==> src/rtl/countdown_timer.sv <==
// MM:SS BCD countdown timer with run/pause control and optional auto-reload on expiry.
// All outputs come straight from registers; running/expired are decodes of the state register.
`timescale 1ns/1ps
module countdown_timer #(
  parameter bit AUTO_RELOAD = 1'b0
) (
  input  logic       clk,
  input  logic       rst_n,
  input  logic       tick,
  input  logic       load,
  input  logic       start_pause,
  input  logic [3:0] preset_min_tens,
  input  logic [3:0] preset_min_ones,
  input  logic [3:0] preset_sec_tens,
  input  logic [3:0] preset_sec_ones,
  output logic [3:0] min_tens,
  output logic [3:0] min_ones,
  output logic [3:0] sec_tens,
  output logic [3:0] sec_ones,
  output logic       running,
  output logic       expired,
  output logic       done_pulse
);

  typedef enum logic [1:0] {
    IDLE    = 2'd0,
    RUNNING = 2'd1,
    PAUSED  = 2'd2,
    EXPIRED = 2'd3
  } state_t;

  state_t      state, state_n;
  logic [15:0] cnt, cnt_n;
  logic [15:0] rld, rld_n;
  logic        done_n;
  logic [15:0] dec;
  logic [15:0] clamped;

  function automatic logic [3:0] clamp(input logic [3:0] d, input logic [3:0] lim);
    return (d > lim) ? lim : d;
  endfunction

  always_comb begin
    clamped = {clamp(preset_min_tens, 4'd9), clamp(preset_min_ones, 4'd9),
               clamp(preset_sec_tens, 4'd5), clamp(preset_sec_ones, 4'd9)};
  end

  // BCD decrement by one second with borrow chain sec_ones -> sec_tens -> min_ones -> min_tens
  always_comb begin
    dec = cnt;
    if (cnt[3:0] == 4'd0) begin
      dec[3:0] = 4'd9;
      if (cnt[7:4] == 4'd0) begin
        dec[7:4] = 4'd5;
        if (cnt[11:8] == 4'd0) begin
          dec[11:8]  = 4'd9;
          dec[15:12] = cnt[15:12] - 4'd1;
        end else begin
          dec[11:8] = cnt[11:8] - 4'd1;
        end
      end else begin
        dec[7:4] = cnt[7:4] - 4'd1;
      end
    end else begin
      dec[3:0] = cnt[3:0] - 4'd1;
    end
  end

  always_comb begin
    state_n = state;
    cnt_n   = cnt;
    rld_n   = rld;
    done_n  = 1'b0;
    if (load) begin
      cnt_n   = clamped;
      rld_n   = clamped;
      state_n = IDLE;
    end else begin
      case (state)
        IDLE: begin
          if (start_pause && (cnt != '0)) state_n = RUNNING;
        end
        RUNNING: begin
          if (start_pause) begin
            state_n = PAUSED;
          end else if (tick) begin
            // a zero count here is treated as expiry so the borrow chain never underflows
            if ((cnt == '0) || (cnt == 16'h0001)) begin
              done_n = 1'b1;
              if (AUTO_RELOAD && (rld != '0)) begin
                cnt_n = rld;
              end else begin
                cnt_n   = '0;
                state_n = EXPIRED;
              end
            end else begin
              cnt_n = dec;
            end
          end
        end
        PAUSED: begin
          if (start_pause) state_n = RUNNING;
        end
        EXPIRED: begin
          if (start_pause) begin
            state_n = IDLE;
            cnt_n   = rld;
          end
        end
        default: state_n = IDLE;
      endcase
    end
  end

  always_ff @(posedge clk or negedge rst_n) begin
    if (!rst_n) begin
      state      <= IDLE;
      cnt        <= '0;
      rld        <= '0;
      done_pulse <= 1'b0;
    end else begin
      state      <= state_n;
      cnt        <= cnt_n;
      rld        <= rld_n;
      done_pulse <= done_n;
    end
  end

  assign min_tens = cnt[15:12];
  assign min_ones = cnt[11:8];
  assign sec_tens = cnt[7:4];
  assign sec_ones = cnt[3:0];
  assign running  = (state == RUNNING);
  assign expired  = (state == EXPIRED);

endmodule

==> config.mk <==
export PLATFORM = asap7
export DESIGN_NAME = countdown_timer
export DESIGN_NICKNAME = d
export VERILOG_FILES = /design/src/rtl/countdown_timer.sv
export SDC_FILE = /design/constraint.sdc
export NUM_CORES = 1
export LEC_CHECK = 0
export ABC_AREA = 0
export BUFFER_PORTS_ARGS = -buffer_cell BUFx2_ASAP7_75t_R
export CAP_MARGIN = 20
export CORE_AREA = 1 1 10 10.2
export CORNER = WC
export DETAILED_ROUTE_END_ITERATION = 8
export DIE_AREA = 0 0 11 11.2
export PLACE_DENSITY = 0.67
export SLEW_MARGIN = 20
export SYNTH_ARGS = -nofsm -noshare
export SYNTH_HDL_FRONTEND = slang
export SYNTH_SLANG_ARGS = --single-unit
==> constraint.sdc <==
# times in ps, capacitances in fF
create_clock -name clk -period 1030 [get_ports clk]
set_clock_uncertainty 10 [all_clocks]
set_input_delay 154.5 -clock clk [delete_from_list [all_inputs] [get_ports clk]]
set_output_delay 154.5 -clock clk [all_outputs]
set_load 3 [all_outputs]
==> metrics.cfg, run 1 <==
[synth]
synth.distinct_cells=38
synthesis.area_um2=31.42
async_reset_ff_share_pct=100.0
avgSynthCellArea_um2=0.1372
ys_seq_elements=34
ys_seq_area_share_pct=41.02
yosys_warnings=1
synth_flop_cell=DFFASRHQNx1
synthCells=229

[power]
power_mw=0.09473
p_leak_nw=326.8
ir_drop_mv=0.6941
power.density_nw_per_um2=2552

[layout]
drive_gt1_share_pct=30.41
final_common_cell=BUFx2
fin_nets=316
n_antenna_cell=0
final_cell_mix=45 x BUFx2, 34 x INVx1, 34 x DFFASRHQNx1, 34 x TIEHIx1, 17 x AO21x1
fin_cells=362
area_delta_synth_final_pct=18.14

[critical_path]
criticalPathCategory=primary input to flip-flop
worstPathCellList=BUFx2 > INVx1 > AND3x1 > AO32x1 > OR2x4 > OAI22x1
critPathSlowestCell=INVx1
worstPathArrival_ps=606
critPathRequiredTime_ps=1065
startpoint_type=primary input
critPathMaxStageDelay_ps=129
worst_setup_path_end_kind=flip-flop
cp_max_fo=32

[clock_tree]
cts_root_buf=BUFx2
cts_setup_buffers=0
numClockSinks=34
cts_resized=0
clk_latency_ps=78
cts_tree=done
clockBufferDepth=2
clk_pin_slew_ps=51
cts_made_buffers=5
h-tree-depth=2
hold_buffers=0

[sta]
hold_ws_ps=67.73
worst_pin_slew_ps=234.5
setup_viol=0
fmax_mhz=1752
finalCritPeriodShare_pct=55.42
rsz0062_at_grt=false
maxSlewViolCount=0
setup-tns-final_ps=0
layout_setup_ws_ps=459.2
slew_headroom_pct=26.71
finalHoldViolations=0
period_minus_slack_ps=570.8

[global_routing]
grt_overflow=0
grt_pass1_wl_mm=1.074
grt_max_degree=35
grtUsageTotal_pct=6.827
grt_pass1_vias=2205

[detailed_routing]
first_pass_iters=4
m4_length_um=54
drt-total-wl_um=662
wl_per_cell_um=1.829
dr_total_vias=2388
wl_m3_um=321
ant_nets=0
viasPerCell=6.597
drc_errors=0
drt-m2-wl_um=268
drtIter0Drc=46

[place]
dp_slack_ps=380.8
hpwl_um=492
dp_cells=354
io_buffers=39
globalplace.congestion=0.5485

[floorplanning]
ios=40
chipWidth_um=11
start_util_pct=39.34
die_y_um=11.20
dieArea_um2=123.2
core_region_area_um2=79.87
num_rows=33

[worst_hold_path]
min_path_type=flip-flop to flip-flop

[job]
cap_violations=0

[run_status]
outcome=finished, final reports clean

synth_stat cells (2+ instances only):
cell type,instances,area [um2]
AND4x2,2,0.2333
OA21x2,13,1.327
NAND2x1,7,0.6124
BUFx3,3,0.2624
AO22x1,4,0.5249
BUFx2,5,0.3645
AND3x1,7,0.6124
OAI21x1,9,1.050
OR4x1,5,0.5103
INVx1,34,1.487
NOR2x1,11,0.9623
OA31x2,3,0.6561
OR4x2,2,0.2333
AND2x2,10,0.8748
OR3x1,15,1.312
AO32x1,5,0.5832
AOI211x1,2,0.3499
AO221x1,2,0.2916
OR2x2,2,0.1750
AO21x1,17,1.487
OAI22x1,5,0.7290
AND4x1,8,0.8165
BUFx6f,4,0.5832
OA211x2,4,0.4666
AOI21x1,4,0.4666
DFFASRHQNx1,34,12.89
kinds of logic after synthesis:
family          synth area share (%)
simple gates                   23.02
buf+inv                        9.142
other cells                   0.1392
flops                          41.02
compound gates                 26.17
xor+xnor                      0.5104
flip-flops by register name, indices dropped and copies added (netlist names):
name        count
cnt            16
rld            15
state           2
done_pulse      1
worst paths after layout:
path                                       end  slack, ps  cells past startpoint            startpoint
max in group asynchronous  rld[10]$_DFFE_PN0P_        850                      1                 rst_n
min in group asynchronous   cnt[4]$_DFFE_PN0P_        106                      1                 rst_n
setup reg to reg            cnt[5]$_DFFE_PN0P_        486                      5  state[1]$_DFFE_PN0P_
hold reg to reg             rld[1]$_DFFE_PN0P_         68                      1    rld[1]$_DFFE_PN0P_
hold / removal              rld[1]$_DFFE_PN0P_         68                      1    rld[1]$_DFFE_PN0P_
setup / recovery           cnt[15]$_DFFE_PN0P_        459                      6                  load
critical path: cells and delay by family:
kind                   cells  cell delay (ps)
buffers and inverters      2              224
and+or+nand+nor            2              125
AOI/OAI and AO/OA          2               87
power by group:
group	total, mW	switching [mW]	internal (mW)
Clock	0.0206	0.0103	0.0103
Combinational	0.0374	0.0193	0.0178
Sequential	0.0367	0.00578	0.0309
metrics by stage:
stage	utilization, %	instance area [um2]
CTS	46.48	37.12
detailed placement	45.45	36.30
global route	46.48	37.12
floorplan	-	32.86
finish	46.48	37.12
global placement	45.45	36.30
final cells by class:
class	instances	area [um2]
Clock buffer	8	0.8165
Fill cell	452	42.75
Inverter	35	1.545
Multi-Input combinational cell	146	15.62
Sequential cell	34	12.89
Tap cell	66	1.925
Tie cell	34	1.487
Timing Repair Buffer	39	2.843
layer usage:
layer	GRT usage, %	share of wire (%)	vias up
M4	2.208	8.2	22
M3	13.48	48	141
M7	0	0	-
M2	15.64	40	1324
M1	-	-	901
M5	1.992	2.7	0
M6	0	0	0
Power figures use the tool's default switching activity.
==> inputs of run 2 (changes only) <==
--- a/config.mk
+++ b/config.mk
@@ -12,7 +12,7 @@
 export CORNER = WC
 export DETAILED_ROUTE_END_ITERATION = 8
 export DIE_AREA = 0 0 11 11.2
-export PLACE_DENSITY = 0.67
+export PLACE_DENSITY = 0.69
 export SLEW_MARGIN = 20
 export SYNTH_ARGS = -nofsm -noshare
 export SYNTH_HDL_FRONTEND = slang
==> constraint.sdc (replaced) <==
# times in ps, capacitances in fF
create_clock -name clk -period 492 [get_ports clk]
set_clock_uncertainty 10 [all_clocks]
set_input_delay 73.8 -clock clk [delete_from_list [all_inputs] [get_ports clk]]
set_output_delay 73.8 -clock clk [all_outputs]
set_load 3 [all_outputs]
==> run 2 against run 1 <==
Against the previous run: utilization rose by 2.1 points; total power rose by 120%; count of clock-buffer cells in the layout fell by 1; critical path depth fell by 1; sequential cell count did not move; critical path type is now flip-flop to flip-flop; highest routed layer unchanged.
==> metrics.cfg, run 2 (synthesis gave the netlist of run 1 again) <==
[place]
globalplace.congestion=0.5811  ; was 0.5485
dp_slack_ps=44.89  ; was 380.8 ps
io_buffers=39  ; unchanged
hpwl_um=530.6  ; was 492 um
dpl-instance-area_um2=37.41  ; was 36.30 um2

[floorplanning]
die_y_um=11.20  ; unchanged
core_region_area_um2=79.87  ; unchanged
ios=40  ; unchanged
dieArea_um2=123.2  ; unchanged
chipWidth_um=11  ; unchanged
num_rows=33  ; unchanged
start_util_pct=39.34  ; unchanged

[sta]
worst_pin_slew_ps=115.0  ; was 234.5 ps
setup_viol=0  ; unchanged
maxSlewViolCount=0  ; unchanged
finalCritPeriodShare_pct=92.90
slew_headroom_pct=64.07  ; was 26.71%
setup-tns-final_ps=0  ; unchanged
layout_setup_ws_ps=34.93  ; was 459.2 ps
finalHoldViolations=0  ; unchanged
rsz0062_at_grt=false  ; unchanged
period_minus_slack_ps=457.1
fmax_mhz=2188

[layout]
area_delta_synth_final_pct=23.48  ; was 18.14%
n_antenna_cell=0  ; unchanged
final_cell_mix=60 x BUFx2, 34 x INVx1, 34 x DFFASRHQNx1, 34 x TIEHIx1, 17 x AO21x1  ; was 45 x BUFx2, 34 x INVx1, 34 x DFFASRHQNx1, 34 x TIEHIx1, 17 x AO21x1
fin_area_um2=38.80  ; was 37.12 um2
drive_gt1_share_pct=34.60  ; was 30.41%
reg.largest.list=cnt: 16 flops, rld: 15 flops, state: 2 flops  ; unchanged
final_common_cell=BUFx2  ; unchanged
regMostFlops=cnt  ; unchanged
largest_register_ffs=16  ; unchanged
fin_nets=335  ; was 316

[detailed_routing]
drc_errors=0  ; unchanged
m4_length_um=68  ; was 54 um
routed.top_layer=M5  ; unchanged
wl_per_cell_um=1.785  ; was 1.829 um
ant_nets=0  ; unchanged
first_pass_iters=4  ; unchanged
viasPerCell=6.378  ; was 6.597
wl_m3_um=336  ; was 321 um
dr_total_vias=2430  ; was 2,388
drtIter0Drc=41  ; was 46
drt-total-wl_um=680  ; was 662 um
drt-m2-wl_um=264  ; was 268 um

[job]
cap_violations=0  ; unchanged

[global_routing]
grt_overflow=0  ; unchanged
grt_pass1_vias=2245  ; was 2,205
grt_max_degree=35  ; unchanged
grtUsageTotal_pct=6.887  ; was 6.827%
grt_pass1_wl_mm=1.099  ; was 1.074 mm

[worst_hold_path]
min_path_type=primary input to flip-flop  ; was flip-flop to flip-flop
hold_depth=2  ; was 1

[clock_tree]
numClockSinks=34  ; unchanged
clk_latency_ps=77  ; was 78 ps
cts_tree=done  ; unchanged
clockBufferDepth=2  ; unchanged
cts_root_buf=BUFx2  ; unchanged
clk_pin_slew_ps=55  ; was 51 ps
cts_made_buffers=5  ; unchanged
cts_resized=0  ; unchanged
h-tree-depth=2  ; unchanged

[critical_path]
criticalPathCategory=flip-flop to flip-flop  ; was primary input to flip-flop
worstPathArrival_ps=497  ; was 606 ps
worst_setup_path_end_kind=flip-flop  ; unchanged
critPathRequiredTime_ps=532  ; was 1065 ps
cp_max_fo=12  ; was 32
worst_r2r_path_depth=5  ; unchanged
startpoint_type=flip-flop  ; was primary input

[power]
power.density_nw_per_um2=5275  ; was 2552 nW/um2
ir_drop_mv=1.352  ; was 0.6941 mV
p_leak_nw=355.3  ; was 326.8 nW
power_mw=0.2046  ; was 0.09473 mW

[run_status]
outcome=finished, final reports clean  ; unchanged

## run 2: what timing repair did
action / CTS / global route
hold buffers: 0 / 2
setup buffers: 0 / 0
hold endpoints to repair: 0 / 5
## run 2: layout make-up
cell class / count / area, um2
flip-flops and latches: 34 / 12.89
multi-input cells: 146 / 15.62
repair buffers: 58 / 4.505
tie cells: 34 / 1.487
inverters: 35 / 1.545
fillers: 459 / 41.07
clock inverters: 1 / 0.08748
well taps: 66 / 1.925
clock buffers: 7 / 0.7436
## run 2: final timing paths
check                                   startpoint                    to  slack [ps]
worst max-delay path            cnt[5]$_DFFE_PN0P_    cnt[9]$_DFFE_PN0P_          35
worst min-delay path                          tick  done_pulse$_DFF_PN0_          14
worst max register to register  cnt[5]$_DFFE_PN0P_    cnt[9]$_DFFE_PN0P_          35
worst min register to register  rld[2]$_DFFE_PN0P_    rld[2]$_DFFE_PN0P_          70
max in group asynchronous                    rst_n   rld[15]$_DFFE_PN0P_         412
min in group asynchronous                    rst_n    rld[6]$_DFFE_PN0P_          26
## run 2: per-stage QoR
stage	instances	hold WS (ps)	util (%)
5_1_grt	381	8.418	48.58
2_1_floorplan	262	35.55	-
6_report	381	13.84	48.58
3_3_place_gp	369	70.57	46.84
4_1_cts	377	13.08	47.88
3_5_place_dp	369	71.83	46.84
## run 2: report_power, final
group / switching [mW] / leakage (nW) / internal, mW
registers: 0.00812 / 79.1 / 0.0645
clock network: 0.0226 / 13.7 / 0.0210
logic: 0.0463 / 263 / 0.0418
## run 2: worst max-delay path, cell delays in order (launching register included)
cell,delay (ps)
DFFASRHQNx1,121
AND4x2,51
AND4x1,52
OR3x2,91
NAND2x1,50
OA31x2,53
## run 2: routing by layer
metal  global-route usage, %  up-vias
M7                         0        -
M6                         0        0
M5                     1.168        0
M4                     2.435       15
M3                     13.86      141
M2                     15.99     1335
M1                         -      939
==> inputs of run 3 (changes only) <==
--- a/config.mk
+++ b/config.mk
@@ -6,7 +6,7 @@
 export NUM_CORES = 1
 export LEC_CHECK = 0
 export ABC_AREA = 0
-export BUFFER_PORTS_ARGS = -buffer_cell BUFx2_ASAP7_75t_R
+export BUFFER_PORTS_ARGS = -buffer_cell BUFx4_ASAP7_75t_R
 export CAP_MARGIN = 20
 export CORE_AREA = 1 1 10 10.2
 export CORNER = WC
==> run 3 against run 2 <==
Against the previous run: utilization increased by 1.3 points; wire length decreased by 0.15%; global-route usage about the same; sequential cell count unchanged; via count increased by 1.7%; setup slack got worse by 5.7 ps; clock power decreased by 2%; fmax decreased by 1.2%; sequential power decreased by 2%; cell area increased by 2.6%; total power increased by 3.0%; largest cell class unchanged; highest routed layer unchanged.
==> metrics.cfg, run 3 (synthesis gave the netlist of run 1 again) <==
[layout]
final_core_util_pct=49.84  ; was 48.58%
reg.largest.list=cnt: 16 flops, rld: 15 flops, state: 2 flops  ; unchanged
fin_nets=337  ; was 335
regMostFlops=cnt  ; unchanged
drive_gt1_share_pct=35.02  ; was 34.60%
final_cell_mix=39 x BUFx4, 34 x INVx1, 34 x DFFASRHQNx1, 34 x TIEHIx1, 26 x BUFx2  ; was 60 x BUFx2, 34 x INVx1, 34 x DFFASRHQNx1, 34 x TIEHIx1, 17 x AO21x1
n_antenna_cell=0  ; unchanged
final_common_cell=BUFx4  ; was BUFx2
fin_area_um2=39.80  ; was 38.80 um2
area_delta_synth_final_pct=26.68  ; was 23.48%
largest_register_ffs=16  ; unchanged

[clock_tree]
cts_resized=0  ; unchanged
h-tree-depth=2  ; unchanged
clk_latency_ps=77  ; about the same
numClockSinks=34  ; unchanged
clk_pin_slew_ps=49  ; was 55 ps
clockBufferDepth=2  ; unchanged
cts_tree=done  ; unchanged
cts_root_buf=BUFx2  ; unchanged
cts_made_buffers=5  ; unchanged

[worst_hold_path]
min_path_type=primary input to flip-flop  ; unchanged

[detailed_routing]
drt-total-wl_um=679  ; was 680 um
viasPerCell=6.452  ; was 6.378
dr_total_vias=2471  ; was 2,430
first_pass_iters=2  ; was 4
drc_errors=0  ; unchanged
ant_nets=0  ; unchanged
wl_per_cell_um=1.773  ; was 1.785 um
drtIter0Drc=28  ; was 41

[floorplanning]
start_util_pct=39.34  ; unchanged
num_rows=33  ; unchanged
core_region_area_um2=79.87  ; unchanged
dieArea_um2=123.2  ; unchanged
ios=40  ; unchanged
die_y_um=11.20  ; unchanged
chipWidth_um=11  ; unchanged

[place]
dpl-instance-area_um2=38.91  ; was 37.41 um2
hpwl_um=537.3  ; was 530.6 um
io_buffers=39  ; unchanged
globalplace.congestion=0.5511  ; was 0.5811

[global_routing]
grtUsageTotal_pct=6.880  ; was 6.887%
grt_pass1_vias=2393  ; was 2,245
grt_max_degree=35  ; unchanged
grt_overflow=0  ; unchanged
grt_pass1_wl_mm=1.108  ; was 1.099 mm

[critical_path]
crit_family=flip-flops  ; was simple AND/OR/NAND/NOR gates
critPathRequiredTime_ps=408  ; was 532 ps
worst_setup_path_end_kind=primary output  ; was flip-flop
regToRegSetupSlack_ps=33  ; was 35 ps
worstPathCellList=NOR2x1 > BUFx2 > BUFx4  ; was AND4x2 > AND4x1 > OR3x2 > NAND2x1 > OA31x2
critPathMaxStageDelay_ps=144  ; was 121 ps
startpoint_type=flip-flop  ; unchanged
criticalPathCategory=flip-flop to primary output  ; was flip-flop to flip-flop
worstPathArrival_ps=379  ; was 497 ps
critPathSlowestCell=DFFASRHQNx1  ; unchanged
cp_num_buf_inv=2  ; was 0
cp_max_fo=9  ; was 12

[power]
power_mw=0.2107  ; was 0.2046 mW
ir_drop_mv=1.483  ; was 1.352 mV
p_leak_nw=386.0  ; was 355.3 nW
power.density_nw_per_um2=5294  ; was 5275 nW/um2

[sta]
rsz0062_at_grt=false  ; unchanged
finalCritPeriodShare_pct=94.05  ; was 92.90%
hold_ws_ps=10.45  ; was 13.84 ps
setup-tns-final_ps=0  ; unchanged
worst_pin_slew_ps=134.1  ; was 115.0 ps
fmax_mhz=2161  ; was 2188 MHz
finalHoldViolations=0  ; unchanged
maxSlewViolCount=0  ; unchanged
slew_headroom_pct=58.09  ; was 64.07%
setup_viol=0  ; unchanged
period_minus_slack_ps=462.7  ; was 457.1 ps

[job]
cap_violations=0  ; unchanged

[run_status]
outcome=finished, final reports clean  ; unchanged

-- run 3: cell types whose count changed in the layout (fill, tap and decap cells not counted), sizes merged --
cell and change:
BUF +3, INV -1
-- run 3: path summary, 6_finish.rpt --
path                                      start                    to  cells past startpoint
max                        state[0]$_DFFE_PN0P_               expired                      3
min                                        load  state[0]$_DFFE_PN0P_                      2
max reg2reg                state[0]$_DFFE_PN0P_   cnt[12]$_DFFE_PN0P_                      6
min reg2reg                  rld[1]$_DFFE_PN0P_    rld[1]$_DFFE_PN0P_                      1
max in group asynchronous                 rst_n   rld[10]$_DFFE_PN0P_                      2
min in group asynchronous                 rst_n    rld[4]$_DFFE_PN0P_                      2
-- run 3: what timing repair did --
| action | in CTS | in global routing |
|---|---|---|
| endpoints found under the hold margin | 0 | 5 |
| setup endpoints to repair | 0 | 0 |
| setup buffers | 0 | 0 |
| hold buffers | 0 | 1 |
-- run 3: report_power, final --
group	total [mW]	internal [mW]	switching, mW
combinational	0.0967	0.0486	0.0479
clock	0.0426	0.0216	0.0210
sequential	0.0714	0.0646	0.00672
total	0.211	0.135	0.0756
-- run 3: layout make-up --
| type | instances | area (um2) |
|---|---|---|
| well taps | 66 | 1.925 |
| fillers | 447 | 40.07 |
| tie cells | 34 | 1.487 |
| clock buffers | 8 | 0.8165 |
| inverters | 35 | 1.545 |
| multi-input cells | 146 | 15.62 |
| flip-flops and latches | 34 | 12.89 |
| repair buffers | 60 | 5.526 |
-- run 3: layer usage --
metal  track usage (%)  part of all wire [%]  wire [um]
M7                   0                     0          0
M6                   0                     0          0
M5               1.271                   1.9         13
M4               2.305                   8.4         57
M3               14.53                    51        343
M2               15.20                    39        264
-- run 3: through the flow --
stage / setup slack (ps) / std cells
global route: 19.62 / 383
detailed placement: 45.12 / 374
global placement: 43.77 / 374
floorplan: 59.17 / 262
finish: 29.25 / 383
CTS: 31.16 / 382
